Note: the PDK is modified. The flow below ran on ASAP7 with modified .lib files, in which the cells' delays, pin capacitances and power were randomly rescaled. The results are therefore not those of the original ASAP7. The other PDK files (.lef, .gds, wire RC) are unchanged.

[src/rtl/cpu_defs.sv]
// ---------------------------------------------------------------------------
// cpu_defs
//   Shared constants for the multicycle MIPS datapath. The register-destination
//   mux, the control FSM and the register bank all take the architectural
//   register indices from here, so $sp/$ra are defined in exactly one place.
//
//   Contents:
//     DEF_DATA_W    default datapath / register width
//     DEF_ADDR_W    default register index width
//     REG_ZERO      $zero index (hard-wired zero)
//     REG_SP        $sp index (non-zero reset value)
//     REG_RA        $ra index (link target)
//     SP_RESET_VAL  reset value of $sp
// ---------------------------------------------------------------------------
package cpu_defs;

    localparam int unsigned DEF_DATA_W   = 32;
    localparam int unsigned DEF_ADDR_W   = 5;

    localparam int unsigned REG_ZERO     = 0;
    localparam int unsigned REG_SP       = 29;
    localparam int unsigned REG_RA       = 31;

    localparam int unsigned SP_RESET_VAL = 227;

endpackage : cpu_defs

[src/rtl/reg_en_ar.sv]
// ---------------------------------------------------------------------------
// reg_en_ar
//   N-bit register with load enable and asynchronous active-low reset.
//   The reset value is a parameter so that one cell type covers both the
//   ordinary registers (reset to zero) and $sp (reset to a stack base).
//
//   Ports:
//     clk    in   1   rising-edge clock
//     rst_n  in   1   asynchronous, active-low reset -> q = RESET_VAL
//     en     in   1   load enable, sampled at rising clk edge
//     d      in   N   data to load
//     q      out  N   stored value
// ---------------------------------------------------------------------------
module reg_en_ar #(
    parameter int unsigned     N         = 32,
    parameter logic [N-1:0]    RESET_VAL = '0
) (
    input  logic         clk,
    input  logic         rst_n,
    input  logic         en,
    input  logic [N-1:0] d,
    output logic [N-1:0] q
);

    always_ff @(posedge clk or negedge rst_n) begin
        if (!rst_n) begin
            q <= RESET_VAL;
        end else if (en) begin
            q <= d;
        end
    end

endmodule : reg_en_ar

[src/rtl/banco_reg_wb.sv]
// ---------------------------------------------------------------------------
// banco_reg_wb
//   32 x 32-bit general-purpose register bank of the multicycle MIPS datapath.
//   Two combinational read ports feed the A/B operand latches; one synchronous
//   write port is driven in the write-back and link states. $zero is a
//   constant, $sp resets to a non-zero stack base.
//
//   Parameters:
//     DATA_W    register width in bits
//     ADDR_W    register index width (2**ADDR_W registers)
//     SP_IDX    index of the stack pointer register
//     SP_RESET  reset value of register SP_IDX
//     BYPASS    1: a read of the register being written this cycle returns
//               WriteData; 0: it returns the old contents
//
//   Ports:
//     clk        in   1       rising-edge clock
//     reset      in   1       asynchronous, active-low reset
//     RegWrite   in   1       write enable, sampled at rising clk edge
//     ReadReg1   in   ADDR_W  read port 1 index (instr[25:21])
//     ReadReg2   in   ADDR_W  read port 2 index (instr[20:16])
//     WriteReg   in   ADDR_W  write index, from register-destination mux
//     WriteData  in   DATA_W  write data, from memory-to-register mux
//     ReadData1  out  DATA_W  contents of ReadReg1
//     ReadData2  out  DATA_W  contents of ReadReg2
// ---------------------------------------------------------------------------
module banco_reg_wb
    import cpu_defs::*;
#(
    parameter int unsigned DATA_W   = DEF_DATA_W,
    parameter int unsigned ADDR_W   = DEF_ADDR_W,
    parameter int unsigned SP_IDX   = REG_SP,
    parameter int unsigned SP_RESET = SP_RESET_VAL,
    parameter bit          BYPASS   = 1'b0
) (
    input  logic              clk,
    input  logic              reset,
    input  logic              RegWrite,
    input  logic [ADDR_W-1:0] ReadReg1,
    input  logic [ADDR_W-1:0] ReadReg2,
    input  logic [ADDR_W-1:0] WriteReg,
    input  logic [DATA_W-1:0] WriteData,
    output logic [DATA_W-1:0] ReadData1,
    output logic [DATA_W-1:0] ReadData2
);

    localparam int unsigned NREG = 1 << ADDR_W;

    // Register contents as seen by the read muxes; entry 0 is a constant.
    logic [DATA_W-1:0] regs [NREG];

    // One-hot write enables for the stored registers 1..NREG-1.
    logic [NREG-1:1]   we;

    // Write is effective only for a non-zero index with RegWrite high.
    logic              wr_live;

    assign wr_live = RegWrite && (WriteReg != ADDR_W'(REG_ZERO));

    // -----------------------------------------------------------------------
    // Write-enable decoder
    // -----------------------------------------------------------------------
    always_comb begin
        we = '0;
        for (int unsigned i = 1; i < NREG; i++) begin
            we[i] = RegWrite && (WriteReg == ADDR_W'(i));
        end
    end

    // -----------------------------------------------------------------------
    // Storage: index 0 is hard-wired, 1..NREG-1 are enable registers
    // -----------------------------------------------------------------------
    assign regs[0] = '0;

    for (genvar g = 1; g < NREG; g++) begin : g_reg
        localparam logic [DATA_W-1:0] RST_VAL =
            (g == SP_IDX) ? DATA_W'(SP_RESET) : '0;

        reg_en_ar #(
            .N         (DATA_W),
            .RESET_VAL (RST_VAL)
        ) u_reg (
            .clk   (clk),
            .rst_n (reset),
            .en    (we[g]),
            .d     (WriteData),
            .q     (regs[g])
        );
    end

    // -----------------------------------------------------------------------
    // Read muxes with optional write-through bypass
    // -----------------------------------------------------------------------
    // The bypass is also gated by reset so that, while reset is held, both
    // ports show the reset contents rather than the pending write data.
    always_comb begin
        ReadData1 = regs[ReadReg1];
        if (BYPASS && reset && wr_live && (WriteReg == ReadReg1)) begin
            ReadData1 = WriteData;
        end
    end

    always_comb begin
        ReadData2 = regs[ReadReg2];
        if (BYPASS && reset && wr_live && (WriteReg == ReadReg2)) begin
            ReadData2 = WriteData;
        end
    end

endmodule : banco_reg_wb

[config.mk]
export PLATFORM = asap7
export DESIGN_NAME = banco_reg_wb
export DESIGN_NICKNAME = d
export VERILOG_FILES = /design/src/rtl/cpu_defs.sv /design/src/rtl/reg_en_ar.sv /design/src/rtl/banco_reg_wb.sv
export SDC_FILE = /design/constraint.sdc
export NUM_CORES = 2
export LEC_CHECK = 0
export ABC_AREA = 1
export BC_NLDM_LIB_FILES = /design/modified/asap7sc7p5t_AO_RVT_FF_nldm_211120.lib /design/modified/asap7sc7p5t_INVBUF_RVT_FF_nldm_220122.lib /design/modified/asap7sc7p5t_OA_RVT_FF_nldm_211120.lib /design/modified/asap7sc7p5t_SIMPLE_RVT_FF_nldm_211120.lib /design/modified/asap7sc7p5t_SEQ_RVT_FF_nldm_220123.lib
export BUFFER_PORTS_ARGS = -buffer_cell BUFx2_ASAP7_75t_R
export CAP_MARGIN = 20
export CORE_UTILIZATION = 49
export CORNER = BC
export CTS_CLUSTER_SIZE = 40
export DETAILED_ROUTE_END_ITERATION = 8
export PLACE_DENSITY = 0.68
export SETUP_SLACK_MARGIN = 50.0
export SLEW_MARGIN = 10
export SYNTH_ARGS = -nofsm -noshare
export SYNTH_HDL_FRONTEND = slang
export SYNTH_HIERARCHICAL = 1
export SYNTH_MINIMUM_KEEP_SIZE = 0
export SYNTH_SLANG_ARGS = --single-unit
[constraint.sdc]
# times in ps, capacitances in fF
create_clock -name clk -period 110 [get_ports clk]
set_input_delay 11 -clock clk [delete_from_list [all_inputs] [get_ports clk]]
set_output_delay 11 -clock clk [all_outputs]
set_load 5 [all_outputs]
[asap7_excerpts/config.mk]
# Some lines of asap7/config.mk
# A value set with ?= is a default, which the design's own settings replace.
export DONT_USE_CELLS          = *x1p*_ASAP7* *xp*_ASAP7*
export DONT_USE_CELLS          += SDF* ICG*
export IO_PLACER_H             ?= M4
export IO_PLACER_V             ?= M5
export PLACE_DENSITY ?= 0.60
export MIN_ROUTING_LAYER       ?= M2
export MIN_CLK_ROUTING_LAYER   ?= M4
export MAX_ROUTING_LAYER       ?= M7
[asap7_excerpts/tech.lef]
# Some lines of asap7/lef/asap7_tech_1x_201209.lef
LAYER M2
  TYPE ROUTING ;
  DIRECTION HORIZONTAL ;
  WIDTH 0.018 ;
  PITCH 0.045 0.036 ;
END M2
LAYER M3
  TYPE ROUTING ;
  DIRECTION VERTICAL ;
  PITCH 0.036 ;
  WIDTH 0.018 ;
END M3
LAYER M4
  TYPE ROUTING ;
  DIRECTION HORIZONTAL ;
  PITCH 0.048 ;
  WIDTH 0.024 ;
END M4
LAYER M5
  TYPE ROUTING ;
  DIRECTION VERTICAL ;
  PITCH 0.048 ;
  WIDTH 0.024 ;
END M5
LAYER M6
  TYPE ROUTING ;
  DIRECTION HORIZONTAL ;
  PITCH 0.064 ;
  WIDTH 0.032 ;
END M6
LAYER M7
  TYPE ROUTING ;
  DIRECTION VERTICAL ;
  PITCH 0.064 ;
  WIDTH 0.032 ;
  TYPE ROUTING ;
  DIRECTION VERTICAL ;
END M7
# Some lines of asap7/lef/asap7sc7p5t_28_R_1x_220121a.lef
SITE asap7sc7p5t
  CLASS CORE ;
  SIZE 0.054 BY 0.270 ;
END asap7sc7p5t
[asap7_excerpts/setRC.tcl]
# Some lines of asap7/setRC.tcl
# kohm/um and fF/um, for estimates until the routed wires are extracted.
set_layer_rc -layer M2 -resistance 4.62311E-02 -capacitance 1.84542E-01
set_layer_rc -layer M3 -resistance 3.63251E-02 -capacitance 1.53955E-01
set_layer_rc -layer M4 -resistance 2.03083E-02 -capacitance 1.89434E-01
set_layer_rc -layer M5 -resistance 1.93005E-02 -capacitance 1.71593E-01
set_layer_rc -layer M6 -resistance 1.18619E-02 -capacitance 1.76146E-01
set_layer_rc -layer M7 -resistance 1.25311E-02 -capacitance 1.47030E-01
set_wire_rc -signal -resistance 3.23151E-02 -capacitance 1.73323E-01
set_wire_rc -clock -resistance 5.13971E-02 -capacitance 1.44549E-01
[asap7_excerpts/modified/cells.lib]
/* modified .lib (not the original values) */
/* An excerpt, not the whole library; the values are the modified ones that the flow read. It holds,
   for a selection of cell families, the type with the most total area after synthesis. It also
   covers part of the worst setup path after layout. Delay tables are given for some arcs of that
   path, cut to the rows and columns near its slews and loads. Further tables are examples, with
   their first few index points only. Units and nominal conditions, the same in each file, are given
   once. Other cells, attributes and tables are omitted. */
/* /design/modified/asap7sc7p5t_AO_RVT_FF_nldm_211120.lib (modified) */
library (asap7sc7p5t_AO_RVT_FF_nldm_211120) {
  delay_model : table_lookup;
  capacitive_load_unit (1,ff);
  leakage_power_unit : "1pW";
  time_unit : "1ps";
  voltage_unit : "1V";
  input_threshold_pct_fall : 50;
  input_threshold_pct_rise : 50;
  nom_voltage : 0.77;
  output_threshold_pct_fall : 50;
  output_threshold_pct_rise : 50;
  slew_lower_threshold_pct_fall : 10;
  slew_lower_threshold_pct_rise : 10;
  slew_upper_threshold_pct_fall : 90;
  slew_upper_threshold_pct_rise : 90;
  lu_table_template (delay_template_7x7_x1) {
    variable_1 : input_net_transition;
    variable_2 : total_output_net_capacitance;
  }
  cell (AOI21x1_ASAP7_75t_R) {
    area : 0.11664;
    leakage_power () {
      value : 131.692;
    }
    pin (Y) {
      direction : output;
      function : "(!A1 * !B) + (!A2 * !B)";
      max_capacitance : 23.04;
      timing () {
        related_pin : "A2";
        timing_sense : negative_unate;
        timing_type : combinational;
        cell_rise (delay_template_7x7_x1) {
          index_1 ("5, 10, 20");
          index_2 ("1.44, 2.88");
          values ( \
            "8.6829, 12.088", \
            "9.80978, 13.2119", \
            "11.7439, 15.4219" \
          );
        }
      }
    }
    pin (A1) {
      direction : input;
      capacitance : 1.28938;
    }
    pin (A2) {
      direction : input;
      capacitance : 1.13336;
    }
    pin (B) {
      direction : input;
      capacitance : 1.29128;
    }
  }
}
/* /design/modified/asap7sc7p5t_INVBUF_RVT_FF_nldm_220122.lib (modified) */
library (asap7sc7p5t_INVBUF_RVT_FF_nldm_211120) {
  lu_table_template (delay_template_7x7_x1) {
    variable_1 : input_net_transition;
    variable_2 : total_output_net_capacitance;
  }
  cell (BUFx12f_ASAP7_75t_R) {
    area : 0.26244;
    leakage_power () {
      value : 1054.16;
    }
    pin (Y) {
      direction : output;
      function : "A";
      max_capacitance : 368.64;
    }
    pin (A) {
      direction : input;
      capacitance : 2.34158;
    }
  }
  cell (BUFx3_ASAP7_75t_R) {
    area : 0.08748;
    pin (Y) {
      direction : output;
      function : "A";
      max_capacitance : 92.16;
      timing () {
        related_pin : "A";
        timing_sense : positive_unate;
        timing_type : combinational;
        cell_rise (delay_template_7x7_x1) {
          index_1 ("10, 20, 40");
          index_2 ("1.44, 2.88, 5.76, 11.52");
          values ( \
            "7.35157, 8.27546, 9.89206, 12.864", \
            "8.86228, 9.7972, 11.4209, 14.3688", \
            "10.8623, 11.832, 13.4739, 16.4735" \
          );
        }
      }
    }
    pin (A) {
      direction : input;
      capacitance : 0.624162;
    }
  }
  cell (INVx1_ASAP7_75t_R) {
    area : 0.04374;
    leakage_power () {
      value : 66.537;
    }
    pin (Y) {
      direction : output;
      function : "!A";
      max_capacitance : 46.08;
    }
    pin (A) {
      direction : input;
      capacitance : 0.629019;
    }
  }
  cell (INVx2_ASAP7_75t_R) {
    area : 0.05832;
    pin (Y) {
      direction : output;
      function : "!A";
      max_capacitance : 92.16;
      timing () {
        related_pin : "A";
        timing_sense : negative_unate;
        timing_type : combinational;
        cell_rise (delay_template_7x7_x1) {
          index_1 ("5, 10, 20");
          index_2 ("1.44, 2.88, 5.76");
          values ( \
            "2.9347, 4.10107, 6.42216", \
            "3.76647, 5.11756, 7.39824", \
            "4.95537, 6.75774, 9.50334" \
          );
        }
      }
    }
    pin (A) {
      direction : input;
      capacitance : 1.21481;
    }
  }
}
/* /design/modified/asap7sc7p5t_OA_RVT_FF_nldm_211120.lib (modified) */
library (asap7sc7p5t_OA_RVT_FF_nldm_211120) {
  lu_table_template (delay_template_7x7_x1) {
    variable_1 : input_net_transition;
    variable_2 : total_output_net_capacitance;
  }
  power_lut_template (power_template_7x7_x1) {
    variable_1 : input_transition_time;
    variable_2 : total_output_net_capacitance;
  }
  cell (OAI21x1_ASAP7_75t_R) {
    area : 0.11664;
    leakage_power () {
      value : 190.475;
    }
    pin (Y) {
      direction : output;
      function : "(!A1 * !A2) + (!B)";
      max_capacitance : 46.08;
      timing () {
        related_pin : "A1";
        timing_sense : negative_unate;
        timing_type : combinational;
        cell_fall (delay_template_7x7_x1) {
          index_1 ("5, 10, 20, 40");
          index_2 ("0.72, 1.44, 2.88, 5.76");
          values ( \
            "4.08968, 5.17978, 7.277, 11.3858", \
            "4.62204, 5.82435, 7.9684, 12.1027", \
            "5.37092, 6.7373, 9.18087, 13.4583", \
            "6.36878, 8.10351, 10.9684, 15.9044" \
          );
        }
      }
      internal_power () {
        related_pin : "B";
        when : "(!A1 * A2)";
        rise_power (power_template_7x7_x1) {
          index_1 ("5, 10, 20");
          index_2 ("0.72, 1.44, 2.88");
          values ( \
            "0.67698, 0.69007, 0.708276", \
            "0.661297, 0.669196, 0.685886", \
            "0.661484, 0.667479, 0.673724" \
          );
        }
      }
    }
    pin (A1) {
      direction : input;
      capacitance : 1.36313;
    }
    pin (A2) {
      direction : input;
      capacitance : 1.18681;
    }
    pin (B) {
      direction : input;
      capacitance : 1.51678;
    }
  }
}
/* /design/modified/asap7sc7p5t_SIMPLE_RVT_FF_nldm_211120.lib (modified) */
library (asap7sc7p5t_SIMPLE_RVT_FF_nldm_250407) {
  lu_table_template (delay_template_7x7) {
    variable_1 : input_net_transition;
    variable_2 : total_output_net_capacitance;
  }
  power_lut_template (power_template_7x7) {
    variable_1 : input_transition_time;
    variable_2 : total_output_net_capacitance;
  }
  cell (AND3x1_ASAP7_75t_R) {
    area : 0.08748;
    cell_leakage_power : 119.937;
    leakage_power () {
      value : 119.937;
    }
    pin (Y) {
      direction : output;
      function : "(A * B * C)";
      max_capacitance : 46.08;
      timing () {
        related_pin : "A";
        timing_sense : positive_unate;
        timing_type : combinational;
        cell_rise (delay_template_7x7) {
          index_1 ("5, 10");
          index_2 ("0.72, 1.44, 2.88");
          values ( \
            "15.7137, 18.2676, 22.6285", \
            "16.9664, 19.5061, 23.8603" \
          );
        }
      }
    }
    pin (A) {
      direction : input;
      capacitance : 0.620656;
    }
    pin (B) {
      direction : input;
      capacitance : 0.581825;
    }
    pin (C) {
      direction : input;
      capacitance : 0.613146;
    }
  }
  cell (NAND2x1_ASAP7_75t_R) {
    area : 0.08748;
    cell_leakage_power : 104.423;
    leakage_power () {
      value : 104.423;
    }
    pin (Y) {
      direction : output;
      function : "(!A) + (!B)";
      max_capacitance : 46.08;
      timing () {
        related_pin : "A";
        timing_sense : negative_unate;
        timing_type : combinational;
        cell_rise (delay_template_7x7) {
          index_1 ("10, 20, 40");
          index_2 ("2.88, 5.76, 11.52");
          values ( \
            "11.4951, 17.2506, 28.6539", \
            "14.073, 19.8389, 31.2733", \
            "18.6598, 25.1175, 36.552" \
          );
        }
      }
    }
    pin (A) {
      direction : input;
      capacitance : 1.41346;
    }
    pin (B) {
      direction : input;
      capacitance : 1.41552;
    }
  }
  cell (NOR2x1_ASAP7_75t_R) {
    area : 0.08748;
    cell_leakage_power : 72.9379;
    leakage_power () {
      value : 72.9379;
    }
    pin (Y) {
      direction : output;
      function : "(!A * !B)";
      max_capacitance : 46.08;
      timing () {
        related_pin : "A";
        timing_sense : negative_unate;
        timing_type : combinational;
        cell_fall (delay_template_7x7) {
          index_1 ("5, 10, 20");
          index_2 ("1.44, 2.88");
          values ( \
            "6.03813, 8.41414", \
            "7.09085, 9.48101", \
            "9.00643, 11.6499" \
          );
        }
      }
      internal_power () {
        related_pin : "B";
        rise_power (power_template_7x7) {
          index_1 ("5, 10");
          index_2 ("0.72, 1.44, 2.88");
          values ( \
            "0.909132, 0.930142, 0.94704", \
            "0.885773, 0.903196, 0.926158" \
          );
        }
      }
    }
    pin (A) {
      direction : input;
      capacitance : 1.42717;
    }
    pin (B) {
      direction : input;
      capacitance : 1.44649;
    }
  }
  cell (TIEHIx1_ASAP7_75t_R) {
    area : 0.04374;
    cell_leakage_power : 1.80753;
    leakage_power () {
      value : 1.80753;
    }
    pin (H) {
      direction : output;
      function : "1";
    }
  }
}
/* /design/modified/asap7sc7p5t_SEQ_RVT_FF_nldm_220123.lib (modified) */
library (asap7sc7p5t_SEQ_RVT_FF_nldm_220123) {
  lu_table_template (delay_template_7x7) {
    variable_1 : input_net_transition;
    variable_2 : total_output_net_capacitance;
  }
  power_lut_template (passive_power_template_7x1) {
    variable_1 : input_transition_time;
  }
  cell (DFFASRHQNx1_ASAP7_75t_R) {
    area : 0.37908;
    leakage_power () {
      value : 228.805;
    }
    pin (QN) {
      direction : output;
      function : "IQN";
      max_capacitance : 46.08;
      timing () {
        related_pin : "CLK";
        timing_sense : non_unate;
        timing_type : rising_edge;
        cell_fall (delay_template_7x7) {
          index_1 ("10, 20");
          index_2 ("0.72, 1.44");
          values ( \
            "24.7355, 27.2856", \
            "26.5569, 29.103" \
          );
        }
      }
    }
    pin (CLK) {
      direction : input;
      capacitance : 0.62894;
      internal_power () {
        when : "(!D * !RESETN * !SETN * !QN)";
        rise_power (passive_power_template_7x1) {
          index_1 ("5, 10");
          values ( \
            "0.505095, 0.497787" \
          );
        }
      }
    }
    pin (D) {
      direction : input;
      capacitance : 0.779286;
    }
    pin (RESETN) {
      direction : input;
      capacitance : 1.00364;
    }
    pin (SETN) {
      direction : input;
      capacitance : 1.45558;
    }
    ff (IQN,IQNN) {
      clear : "!SETN";
      clocked_on : "CLK";
      next_state : "!D";
      preset : "!RESETN";
    }
  }
}
(results with the modified .lib)
== Use of the excerpt's cells after synthesis ==
{| class="wikitable"
|+ Cells by type
! cell type !! count !! total area (um^2)
|-
| DFFASRHQNx1 || 992 || 376.047
|-
| NOR2x1 || 3109 || 271.975
|-
| OAI21x1 || 1600 || 186.624
|-
| INVx1 || 1035 || 45.271
|-
| BUFx12f || 124 || 32.543
|-
| AOI21x1 || 256 || 29.860
|-
| BUFx3 || 134 || 11.722
|-
| NAND2x1 || 64 || 5.599
|-
| AND3x1 || 31 || 2.712
|-
| TIEHIx1 || 31 || 1.356
|-
| types not in the excerpt (11) || 2285 || 319.127
|-
| total || 9661 || 1282.836
|}

== Cell delays on the worst setup path of the routed design ==
Extracted parasitics: loads include the wires, and delays are computed at the effective capacitance, not at the whole load.

* Path kind: flip-flop to output port
* Launch clock arrival: 51.3 ps

{| class="wikitable"
|+ Arc by arc
! cell type !! pins !! transitions !! input wire delay (ps) !! slew at the input (ps) !! output load (fF) !! arc delay (ps) !! arrival at the output (ps)
|-
| DFFASRHQNx1 || CLK -> QN || rise -> fall || 0.0 || 18.4 || 1.37 || 28.5 || 79.8
|-
| INVx2 || A -> Y || fall -> rise || 0.1 || 12.1 || 4.17 || 6.3 || 86.2
|-
| NOR2x1 || A -> Y || rise -> fall || 0.6 || 9.6 || 1.48 || 7.0 || 93.8
|-
| NOR2x1 || A -> Y || fall -> rise || 0.1 || 8.3 || 1.48 || 6.7 || 100.6
|-
| OAI21x1 || A1 -> Y || rise -> fall || 0.1 || 8.8 || 1.24 || 5.3 || 106.1
|-
| AOI21x1 || A2 -> Y || fall -> rise || 0.1 || 8.1 || 1.65 || 9.8 || 116.0
|-
| OAI21x1 || A1 -> Y || rise -> fall || 0.2 || 13.8 || 1.69 || 6.5 || 122.6
|-
| NAND2x1 || A -> Y || fall -> rise || 0.2 || 11.1 || 5.01 || 14.9 || 137.8
|-
| BUFx3 || A -> Y || rise -> rise || 3.1 || 29.3 || 5.54 || 11.7 || 152.5
|}

* Arrival time: 153.7 ps
* Data required time: 99.0 ps
* Slack: -54.7 ps

(results with the modified .lib)
==> results.py <==
metrics = {
    "timing": {
        "holdWs_ps": 11.4,
        "fmax_ghz": 6.07,
        "timing.final.max_slew_violations": 0,
        "report.final.hold_viol_count": 0,
        "layout_worst_path_cycle_share_pct": 150,
        "layout_setup_ws_ps": -54.7,
        "tightest_slew_ps": 115,
        "setup_viol_count_final": 64,
        "fin_skew_ps": 0,
        "max-slew-margin-rel_pct": 64.2,
        "rsz0062_at_grt": "yes",
        "finalWorstPathRequiredPeriod_ps": 165,
    },
    "setup_path": {
        "slowest_stage": "DFFASRHQNx1_ASAP7_75t_R",
        "path_cells": "INVx2, NOR2x1, NOR2x1, OAI21x1, AOI21x1, OAI21x1, NAND2x1, BUFx3",
        "start_kind": "flip-flop",
        "cp_data_required_time_ps": 99,
        "worst_ep_arrival_time_ps": 154,
        "path_max_fanout": 3,
        "timing.critical_path.max_delay_family": "simple AND/OR/NAND/NOR gates",
        "crit_type": "reg -> out",
        "timing.critical_path.slowest_cell_delay_ps": 29,
        "r2r_slack_ps": 36,
        "critical_path.n_buffers_inverters": 2,
        "setup.worst_path.end_class": "primary output",
    },
    "clocking": {
        "tritoncts_clock_tree": "built",
        "clock_tree.root_cell": "BUFx16f_ASAP7_75t_R",
        "max-clock-path-buffers": 3,
        "worst_setup_hold_path_clk_slew_ps": 18,
        "numClockSinks": 992,
        "cts_made_buffers": 70,
        "clock_latency_ps": 48,
        "number_of_h_tree_levels": 3,
    },
    "drt": {
        "wire_per_inst_um": 3.01,
        "vias_per_cell": 7.41,
        "vias": 98800,
        "detail_route.drc_violations": 0,
        "wl_mm": 40.1,
        "detailed_routing_iterations_pass_1": 5,
        "drtIter0Drc": 1534,
        "final_antenna_violating_net_count": 0,
    },
    "power": {
        "p_per_area_nw_per_um2": 52200,
        "fin_total_pwr_mw": 83.7,
        "sw_frac_of_total_pct": 33.2,
        "peakVddDrop_uv": 23600,
        "share_seq_of_total_power_pct": 31.4,
        "p_comb_share_pct": 45.2,
        "leakagePower_nw": 1740,
        "p_switching_mw": 27.8,
        "p_int_mw": 56.0,
        "clock_network_fraction_of_total_power_pct": 23.4,
    },
    "die": {
        "core-area_um2": 2610,
        "fp.dieArea_um2": 2830,
        "die_x_um": 53.2,
        "floorplan_row_count": 189,
        "io_pins": 114,
        "start_util_pct": 49.2,
        "chipHeight_um": 53.2,
    },
    "synth": {
        "synth_top_cells_by_count": "NOR2x1_ASAP7_75t_R, NOR2x2_ASAP7_75t_R, OAI21x1_ASAP7_75t_R",
        "synthesis.area_um2": 1280,
        "yosys_warnings": 63,
        "synth-seq-cells": 992,
        "synth_cells": 9661,
        "synthFlopType": "DFFASRHQNx1_ASAP7_75t_R",
        "synth.top_cell.area_share_pct": 29.3,
        "ys_top_cells_by_area": "DFFASRHQNx1_ASAP7_75t_R, NOR2x1_ASAP7_75t_R, NOR2x2_ASAP7_75t_R, OAI21x1_ASAP7_75t_R, INVx1_ASAP7_75t_R",
        "netlist-cell-type-count": 21,
        "syn_area_per_cell_um2": 0.133,
        "synth.most_common_cell": "NOR2x1_ASAP7_75t_R",
        "synth-async-reset-ratio_pct": 100,
        "synth.yosys.seq_area_share_pct": 29.3,
        "yosys.area.top_type": "DFFASRHQNx1_ASAP7_75t_R",
    },
    "cells_and_area": {
        "registers.top_by_ff_count": "g.u_reg/q",
        "seqCellArea_um2": 376,
        "finalCoreUtilization_pct": 61.5,
        "finalNetCount": 12800,
        "area_used_by_multi_input_combinational_logic_um2": 778,
        "antennaDiodeCount": 0,
        "area_growth_pct": 25.1,
        "top_regs": "g.u_reg/q: 992 flops",
        "final_layout_size_suffix_gt1_share_pct": 43.0,
        "nFillCells": 12700,
        "postLayoutCellArea_um2": 1610,
        "largest_reg_flops": 992,
    },
    "hold_path": {
        "hold_path.class": "in -> reg",
    },
    "global_route": {
        "overflow": 0,
        "wire_length_of_the_first_global_routing_pass_mm": 56.2,
        "grt_start_max_net_pins": 42,
        "global_route.usage.total_pct": 16.6,
        "vias_in_the_first_global_route": 85200,
    },
    "placed_design": {
        "placement.io_buffers": 113,
        "gp_routability_congestion": 0.633,
        "post_dp_cell_area_um2": 1480,
        "hpwl_mm": 30.7,
    },
    "run_status": {
        "outcome": "complete, but fails checks",
        "violations": "negative setup slack",
    },
    "flow_run": {
        "max-cap-violations": 0,
    },
}
[through the flow]
stage | cells | setup TNS, ps | worst slack (ps)
2_1_floorplan | 10600 | 0 | 4.46
4_1_cts | 13100 | -3601 | -63.3
3_5_place_dp | 12600 | -20826 | -41.9
6_report | 13300 | -2994 | -54.7
5_1_grt | 13300 | -3347 | -59.8
3_3_place_gp | 12600 | -20985 | -46.1
[logic make-up after synthesis]
family | count (synthesis) | share of synthesized area (%)
AND/OR/NAND/NOR | 5067 | 43.0
AO/OA/AOI/OAI | 1856 | 16.9
buffers and inverters | 1715 | 10.7
flip-flops | 992 | 29.3
other | 31 | 0.106
[cell usage in the layout (no fill, tap or decap)]
| master | n |
|---|---|
| CKINVDCx10_ASAP7_75t_R | 1 |
| AND3x4_ASAP7_75t_R | 23 |
| INVx5_ASAP7_75t_R | 9 |
| INVx1_ASAP7_75t_R | 372 |
| BUFx3_ASAP7_75t_R | 1579 |
| BUFx2_ASAP7_75t_R | 210 |
| INVx8_ASAP7_75t_R | 4 |
| AND2x4_ASAP7_75t_R | 1 |
| NOR2x1_ASAP7_75t_R | 2995 |
| BUFx4_ASAP7_75t_R | 1 |
| CKINVDCx5p33_ASAP7_75t_R | 1 |
| BUFx4f_ASAP7_75t_R | 15 |
| CKINVDCx8_ASAP7_75t_R | 1 |
| AND3x2_ASAP7_75t_R | 8 |
| BUFx6f_ASAP7_75t_R | 722 |
| BUFx24_ASAP7_75t_R | 65 |
| INVx2_ASAP7_75t_R | 676 |
| TIEHIx1_ASAP7_75t_R | 992 |
| AOI21x1_ASAP7_75t_R | 256 |
| INVx11_ASAP7_75t_R | 33 |
| OAI21x1_ASAP7_75t_R | 1600 |
| INVx3_ASAP7_75t_R | 21 |
| NAND2x1_ASAP7_75t_R | 64 |
| BUFx16f_ASAP7_75t_R | 9 |
| CKINVDCx11_ASAP7_75t_R | 1 |
| BUFx8_ASAP7_75t_R | 3 |
| NAND2x2_ASAP7_75t_R | 2 |
| BUFx12f_ASAP7_75t_R | 123 |
| DFFASRHQNx1_ASAP7_75t_R | 992 |
| INVx4_ASAP7_75t_R | 4 |
| NOR2x2_ASAP7_75t_R | 1974 |
[worst register-to-register path, stage by stage, from the launching register on]
cell	delay (ps)
DFFASRHQNx1_ASAP7_75t_R	27
INVx2_ASAP7_75t_R	6
BUFx6f_ASAP7_75t_R	7
BUFx3_ASAP7_75t_R	7
BUFx3_ASAP7_75t_R	6
NOR2x1_ASAP7_75t_R	7
NOR2x2_ASAP7_75t_R	6
[worst paths after layout]
kind	startpoint	end	cells after the start
min in group asynchronous	reset	g_reg[24].u_reg/q[30]$_DFFE_PN0P_	7
worst min register to register	g_reg[1].u_reg/q[31]$_DFFE_PN0P_	g_reg[1].u_reg/q[31]$_DFFE_PN0P_	3
max in group asynchronous	reset	g_reg[2].u_reg/q[31]$_DFFE_PN0P_	9
worst min-delay path	WriteData[22]	g_reg[15].u_reg/q[22]$_DFFE_PN0P_	6
worst max-delay path	g_reg[23].u_reg/q[12]$_DFFE_PN0P_	ReadData2[12]	8
worst max register to register	g_reg[13].u_reg/q[6]$_DFFE_PN0P_	g_reg[13].u_reg/q[6]$_DFFE_PN0P_	6
[power groups by stage]
stage	Combinational [mW]	Sequential [mW]	Clock, mW
3_5_place_dp	35.2	26.2	0
6_report	37.8	26.3	19.6
3_3_place_gp	34.9	26.1	0
2_1_floorplan	27.6	26.1	0
4_1_cts	36.9	26.3	19.5
5_1_grt	38.8	26.4	19.9
[layout make-up]
class                           count  area share (%)
Clock buffer                       72            1.90
Tie cell                          992            2.70
Multi-Input combinational cell   6923            48.5
Clock inverter                     52           0.303
Inverter                         1070            3.84
Timing Repair inverter              1         0.00908
Tap cell                          569            1.03
Timing Repair Buffer             2655            18.3
Sequential cell                   992            23.4
[timing repair]
action | 4_1_cts | 5_1_grt
endpoints found under the hold margin | 1869 | 0
pin swaps | 450 | 320
cloned | 0 | 3
hold buffers | 174 | 0
endpoints found under the setup margin | 1056 | 1458
resized for setup | 794 | 379
setup buffers | 164 | 235
[routing by layer]
metal / wire, um / GRT usage, % / up-vias
M1: - / - / 34300
M2: 13100 / 38.4 / 56000
M3: 20300 / 34.7 / 8006
M4: 5780 / 4.73 / 544
M5: 903 / 2.93 / 12
M6: 13 / 0 / 5
M7: 30 / 0 / -
No activity file was read; power rests on OpenSTA's default activity.
